<file path="src/rtl/data_mem_responder.sv">
// Bus-slave memory responder: a single-port word memory behind a request/ack
// handshake, with a programmable number of wait states before each ack.
// Optional out-of-range error pulse on err_o when DATA_MEM_RESPONDER_ERR_EN is defined.
module data_mem_responder #(
  parameter int ADDR_W      = 8,
  parameter int DATA_W      = 8,
  parameter int DEPTH       = 256,
  parameter int WAIT_CYCLES = 1
) (
  input  logic              clk,
  input  logic              rst,
  input  logic              cyc_i,
  input  logic              stb_i,
  input  logic              we_i,
  input  logic [ADDR_W-1:0] adr_i,
  input  logic [DATA_W-1:0] dat_i,
  output logic [DATA_W-1:0] dat_o,
  output logic              ack_o
`ifdef DATA_MEM_RESPONDER_ERR_EN
  ,
  output logic              err_o
`endif
);

  localparam int              IDX_W     = (DEPTH > 1) ? $clog2(DEPTH) : 1;
  localparam logic [ADDR_W:0] DEPTH_L   = (ADDR_W + 1)'(DEPTH);
  localparam logic [3:0]      WAIT_LOAD = (WAIT_CYCLES > 0) ? 4'(WAIT_CYCLES - 1) : 4'd0;

  typedef enum logic [1:0] {
    S_IDLE,
    S_WAIT,
    S_ACK
  } state_t;

  state_t            r_state;
  state_t            w_state_next;
  logic [3:0]        r_wait_cnt;
  logic [ADDR_W-1:0] r_adr;
  logic [DATA_W-1:0] r_dat;
  logic              r_we;
  logic              r_oor;

  logic              w_req;
  logic [ADDR_W-1:0] w_cur_adr;
  logic              w_cur_we;
  logic              w_cur_oor;
  logic [IDX_W-1:0]  w_cur_idx;
  logic [IDX_W-1:0]  w_wr_idx;
  logic              w_load_dat;
  logic              w_commit;

  logic [DATA_W-1:0] r_mem [DEPTH];

  // In IDLE the request is still on the bus; afterwards only the latched copy counts.
  assign w_req      = (r_state == S_IDLE) && cyc_i && stb_i;
  assign w_cur_adr  = (r_state == S_IDLE) ? adr_i : r_adr;
  assign w_cur_we   = (r_state == S_IDLE) ? we_i  : r_we;
  assign w_cur_oor  = ({1'b0, w_cur_adr} >= DEPTH_L);
  assign w_cur_idx  = w_cur_adr[IDX_W-1:0];
  assign w_wr_idx   = r_adr[IDX_W-1:0];
  assign w_load_dat = (w_state_next == S_ACK) && (r_state != S_ACK) && !w_cur_we;
  assign w_commit   = !rst && (r_state == S_ACK) && r_we && !r_oor;

  // NOTE: every clocked process uses non-blocking assignments so all registers
  // update together from values sampled before the edge.
  always_ff @(posedge clk) begin
    if (rst) r_state <= S_IDLE;
    else     r_state <= w_state_next;
  end

  always_comb begin
    // NOTE: default first so no path leaves the signal unassigned (no latch).
    w_state_next = r_state;
    case (r_state)
      S_IDLE: if (w_req) w_state_next = (WAIT_CYCLES > 0) ? S_WAIT : S_ACK;
      S_WAIT: begin
        if (!cyc_i)                w_state_next = S_IDLE;
        else if (r_wait_cnt == 4'd0) w_state_next = S_ACK;
      end
      S_ACK:   w_state_next = S_IDLE;
      default: w_state_next = S_IDLE;
    endcase
  end

  always_comb begin
    ack_o = 1'b0;
`ifdef DATA_MEM_RESPONDER_ERR_EN
    err_o = 1'b0;
    if (r_state == S_ACK) begin
      ack_o = !r_oor;
      err_o = r_oor;
    end
`else
    if (r_state == S_ACK) ack_o = 1'b1;
`endif
  end

  always_ff @(posedge clk) begin
    if (rst) begin
      r_wait_cnt <= 4'd0;
      r_adr      <= '0;
      r_dat      <= '0;
      r_we       <= 1'b0;
      r_oor      <= 1'b0;
    end else begin
      if (w_req) begin
        r_adr <= adr_i;
        r_dat <= dat_i;
        r_we  <= we_i;
        r_oor <= w_cur_oor;
      end
      if (w_req && (WAIT_CYCLES > 0))
        r_wait_cnt <= WAIT_LOAD;
      else if ((r_state == S_WAIT) && (r_wait_cnt != 4'd0))
        r_wait_cnt <= r_wait_cnt - 4'd1;
    end
  end

  // Read data is captured on the edge entering ACK and then held until the next read.
  always_ff @(posedge clk) begin
    if (rst) begin
      dat_o <= '0;
    end else if (w_load_dat) begin
      if (!w_cur_oor) dat_o <= r_mem[w_cur_idx];
`ifndef DATA_MEM_RESPONDER_ERR_EN
      else            dat_o <= '0;
`endif
    end
  end

  // NOTE: storage has no reset; contents survive rst and map onto plain RAM.
  always_ff @(posedge clk) begin
    if (w_commit) r_mem[w_wr_idx] <= r_dat;
  end

endmodule
</file>
<file path="config.mk">
export PLATFORM = ihp-sg13g2
export DESIGN_NAME = data_mem_responder
export DESIGN_NICKNAME = d
export VERILOG_FILES = /design/src/rtl/data_mem_responder.sv
export SDC_FILE = /design/constraint.sdc
export NUM_CORES = 2
export LEC_CHECK = 0
export ABC_AREA = 1
export ABC_CLOCK_PERIOD_IN_PS = 2000
export BUFFER_PORTS_ARGS = -buffer_cell sg13g2_buf_4
export CAP_MARGIN = 15
export CORE_MARGIN = 25
export CORE_UTILIZATION = 50
export CTS_CLUSTER_DIAMETER = 40
export DETAILED_ROUTE_END_ITERATION = 8
export PLACE_DENSITY_LB_ADDON = 0.25
export SLEW_MARGIN = 20
export SYNTH_ARGS = -nofsm -noshare
export SYNTH_HDL_FRONTEND = slang
export SYNTH_SLANG_ARGS = --single-unit
export TNS_END_PERCENT = 30
</file>
<file path="constraint.sdc">
create_clock -name clk -period 2 [get_ports clk]
set_input_delay 0.1 -clock clk [delete_from_list [all_inputs] [get_ports clk]]
set_output_delay 0.1 -clock clk [all_outputs]
set_load 0.03 [all_outputs]
</file>
# --- Yosys cells after proc, flatten, opt, wreduce, memory -nomap -nowiden ---
# Memories as Yosys holds them, arrays and structs flattened. A register that Yosys moved wholly into a read port is not among the register bits.
# Index checks and enable logic that the tools add are counted.
classes:
  mux: 9
  n_eq_ne: 4
  reduce_logical: 13
  add_sub_neg: 1
op_table:
  columns: ["cell", "n"]
  rows:
  - ["8-bit two-way mux", 1]
  - ["1-bit logical AND", 7]
  - ["2-bit two-way mux", 3]
  - ["2-bit == test (second input constant)", 2]
  - ["4-bit zero test", 1]
  - ["1-bit two-way mux", 4]
  - ["2-bit one-hot mux with 2 select lines", 1]
  - ["4-bit nonzero test", 1]
  - ["4-bit by 1-bit subtractor with 4-bit output (second input constant)", 1]
  - ["2-bit by 1-bit == test with 1-bit output (second input constant)", 1]
  - ["1-bit zero test", 2]
  - ["2-bit zero test", 1]
  - ["2-bit inequality test (second input constant)", 1]
  - ["2-bit OR reduction", 1]
word_totals:
  n_memories: 1
  reg_bits: 23
  word_cells: 33
  input_bits: 21
  out_inout_bits: 9
  ram_bits: 2048
mem_list:
  columns: ["name", "words", "width", "rd", "rd_clocked_by_memory_dff", "write_ports", "line", "source"]
  rows:
  - ["r_mem", 256, 8, 1, 1, 1, "52", "logic [DATA_W-1:0] r_mem [DEPTH];"]

# --- Longest topological paths before layout ---
logic_depth:
  word_depth: 8
  mapped_depth: 21
  depth_no_buf: 17

# --- Worst setup path after synthesis ---
# No wires, ideal clock.
synth_path:
  path_kind: "reg2reg"
  start: "reg r_state[1]"
  end: "reg dat_o[1] (read register of r_mem)"
  path_buffers: 6
  t_arrival_ns: 1.449
  period_less_slack_ns: 1.570
  setup_slack_ns: 0.430
  stages_incl_launch_ff: 20
  setup_ns: 0.121
  cell_sequence: "dfrbpq_1 -> inv_4 -> nand2_2 -> buf_8 -> nand2_2 -> nand2_2 -> buf_16 -> buf_16 -> buf_16 -> buf_16 -> buf_16 -> o21ai_1 -> nand3_1 -> nand3_1 -> nand3_1 -> nand3_1 -> nand3_1 -> nand3_1 -> nor2b_2 -> nor2_2"
synth_via:
  elab_chain_cells: 8
synth_lines:
  columns: ["element", "line", "source"]
  rows:
  - ["start, declared", "35", "state_t r_state;"]
  - ["start signal, assigned", "68", "else r_state <= w_state_next;"]
  - ["2-bit zero test", null, null]
  - ["1-bit logical AND (2 in series)", "55", "assign w_req = (r_state == S_IDLE) && cyc_i && stb_i;"]
  - ["2-bit two-way mux", "75", "S_IDLE: if (w_req) w_state_next = (WAIT_CYCLES > 0) ? S_WAIT : S_ACK;"]
  - ["2-bit one-hot mux with 2 select lines", "74", "case (r_state)"]
  - ["2-bit == test", "61", "assign w_load_dat = (w_state_next == S_ACK) && (r_state != S_ACK) && !w_cur_we;"]
  - ["1-bit logical AND (2 in series)", "61", null]
  - ["end, declared", "17", "output logic [DATA_W-1:0] dat_o,"]
# Parallel ways exist; a longest one is shown, timed or not.
# A chain may end at the register's enable or synchronous reset.

# --- Final worst setup path ---
layout_path:
  start: "reg r_state[0]"
  end: "reg dat_o[2] (read register of r_mem)"
# The elaborated chain is that of the path after synthesis.

==> results.ini <==
[setup_path]
crit_family = simple AND/OR/NAND/NOR gates
r2r-end = dat_o[2]$_SDFFE_PP0P_
path_cells = inv_4, nand2_2, buf_2, nand2_2, nand2_2, buf_16, buf_8, buf_2, buf_2, a21oi_2, o21ai_1, nand3_1, nand3_1, nand3_1, nand3_1, nand2_1, nand2_1, nand3_1, nor2b_2, nor2_2
worst_setup_path_end_kind = flop
worstPathArrival_ps = 2820
path_class = flop to flop
worstPathRequired_ps = 2360
critical_path.max_fanout = 8
r2r_cells = 20
crit_path_start_kind = flop
r2r_slack_ps = -460
cp_common_cell = nand3_1
cp_num_buf_inv = 6
r2r_start = r_state[0]$_SDFF_PP0_
critPathSlowestCell = nand3_1
crit_path_max_incr_delay_ps = 350

[drt]
wl_metal4_um = 31400
drc_errors = 0
drt_iter0_markers = 6999
routed-wl-metal3_um = 201000
wirelength_um = 468000
wl_per_cell_um = 29.2
dr.pass1.iters = 5
postRouteAntennaNets = 0
drt-metal2-wl_um = 235000
vias = 95200
avgViaCountPerCell = 5.94

[sta]
whs_ps = 219
setup_viol = 8
rsz0062_at_grt = yes
fmax_mhz = 407
final.period_utilization_pct = 123
tightest_slew_ps = 751
tns_ps = -3120
postLayoutSetupSlackWorst_ps = -456
period_minus_slack_ps = 2460
maxSlewHeadroom_pct = 70.0
slew_viol_final = 0
hold_viol_final = 0
skew_ps = 16.4
fanout_violations = 3

[clock_tree]
clkTransAtPathRegs_ps = 20
cts_root_buffer = buf_16
htree_levels = 6
cts_tree = done
cts_sinks = 2079
cts_buffers = 506
cts_buffer_depth = 4
clk-insertion-delay-late_ps = 480

[grt]
busiest_layer = Metal2
grt_use_metal2_pct = 31.1
grt_max_degree = 17
first_global_vias = 91800
grt.metal3_usage_pct = 20.1
grt_use_metal4_pct = 0.892
grt_pass1_wl_um = 688000
antenna_found_initial = 8
gr-total-overflow = 0
grt_usage_pct = 12.8

[die]
die_h_um = 675
pin_count = 30
die_x_um = 675
taps = 0
num_rows = 164
initial_core_util_pct = 50.5
die_area_mm2 = 0.456
core_area_mm2 = 0.387

[yosys]
yosys.cell_types.count = 27
yosys_warnings = 1
ys_seq_area_share_pct = 52.1
synthesis.area_mm2 = 0.195
synth_cells = 12100
syn-mean-instance-area_um2 = 16.2
synth_ff_type = dfrbpq_1
ys_ff_latch = 2079

[power]
peakVddDrop_mv = 30.9
cellLeakagePower_nw = 10700
pwr_density_cell_mw_per_mm2 = 517

[hold_path]
worstHoldStart = dat_i[4]
hold_depth = 4
hold_class = primary input to flop
holdPathEnd = r_dat[4]$_SDFFE_PP0P_

[finish]
n_fill_cell = 19300
synthToLayoutAreaGrowth_pct = 24.9
num-nets-final = 15700
drive_gt1_share_pct = 11.5

[placement]
gp_congestion = 0.520
preCtsSetupSlack_ps = -639
port_buffers = 29
place_hpwl_um = 353000

[outcome]
status = complete, but fails checks
violations = max-fanout violations, negative setup slack

[run]
drv_cap = 0

sequential cells by signal, indices dropped and copies added, names as in the netlist:
register    flops
dat_o           8
r_adr           8
r_dat           8
r_mem        2048
r_state         2
r_wait_cnt      4
r_we            1
layout make-up:
cell class	count	area, µm²	area share [%]
inverters	445	2440	1.00
tie cells	2079	15100	6.18
flip-flops and latches	2079	102000	41.7
clock buffers	644	27300	11.2
repair buffers	2284	25200	10.3
diodes	6	32.7	0.0134
multi-input cells	8269	70500	28.9
clock inverters	210	1630	0.668
power breakdown:
group,total [W],internal [W],switching (W)
clock network,0.0617,0.0442,0.0175
logic,0.00816,0.00299,0.00517
registers,0.0564,0.0564,0.0000204
total,0.126,0.104,0.0227
kinds of logic after synthesis:
family                 share of synthesized area, %
and+or+nand+nor                                22.4
AOI/OAI and AO/OA                              13.5
DFF                                            52.1
buffers and inverters                          11.9
other                                       0.00372
worst min-delay path, stage by stage:
cell	delay, ps
dlygate4sd3_1	360
buf_4	80
o21ai_1	90
a21oi_1	30
stage by stage:
step	cell area, µm²	total power [W]	cells	util (%)
2_1_floorplan	210000	0.0621	14200	-
3_3_place_gp	212000	0.0643	15100	54.8
3_5_place_dp	212000	0.0644	15100	54.9
4_1_cts	243000	0.126	16000	62.7
5_1_grt	244000	0.129	16000	63.0
6_report	244000	0.126	16000	63.0
cell usage after synthesis, types with 75 or more instances:
cell type / count / area [µm²]
o21ai_1: 2484 / 22500
a21oi_1: 424 / 3850
nand3_1: 1558 / 14100
dfrbpq_1: 2079 / 102000
buf_2: 219 / 1990
nand2b_1: 1022 / 9270
buf_1: 251 / 1820
buf_16: 75 / 3400
nand2_1: 2690 / 19500
buf_8: 299 / 7050
buf_4: 455 / 6600
inv_1: 440 / 2400
placed cells by master (no fill, tap or decap):
master / instances
nor2_1: 35
a21oi_1: 411
inv_1: 503
tiehi: 2079
dfrbpq_2: 2
dfrbpq_1: 2077
buf_8: 329
inv_4: 64
antennanp: 6
buf_16: 604
inv_2: 88
nand2b_2: 1
nand2_1: 2630
nor2b_1: 1
a21oi_2: 14
nor4_1: 2
nor3_1: 5
nor2_2: 9
nor3_2: 4
nand2_2: 70
nand3_1: 1558
nor2b_2: 9
a21o_1: 1
nand2b_1: 1022
buf_4: 267
and2_1: 13
o21ai_1: 2484
buf_1: 1315
buf_2: 388
dlygate4sd3_1: 25
what timing repair did:
| action | in CTS | in global routing |
|---|---|---|
| setup buffers | 29 | 24 |
| endpoints found under the setup margin | 81 | 398 |
| gates cloned | 0 | 0 |
| resized for setup | 144 | 173 |
| pin swaps | 70 | 96 |
| hold buffers | 24 | 1 |
| hold endpoints to repair | 25 | 1 |
how the worst max path moves through the flow:
stage	startpoint	endpoint	slack, ps	cells past startpoint
finish	r_state[0]$_SDFF_PP0_	dat_o[2]$_SDFFE_PP0P_	-460	20
CTS	r_state[1]$_SDFF_PP0_	dat_o[6]$_SDFFE_PP0P_	-400	20
global placement	r_state[0]$_SDFF_PP0_	dat_o[4]$_SDFFE_PP0P_	-580	18
floorplan	r_state[1]$_SDFF_PP0_	dat_o[1]$_SDFFE_PP0P_	430	19
detailed placement	r_state[0]$_SDFF_PP0_	dat_o[0]$_SDFFE_PP0P_	-640	18
global route	r_state[0]$_SDFF_PP0_	dat_o[4]$_SDFFE_PP0P_	-600	19
routing by layer:
metal   up-vias  share of wire (%)
Metal5        -               0.21
Metal4       67                6.7
Metal3     3717                 43
Metal2    44300                 50
Metal1    47000                  -
Note: power is estimated with default switching activity, not from simulation.
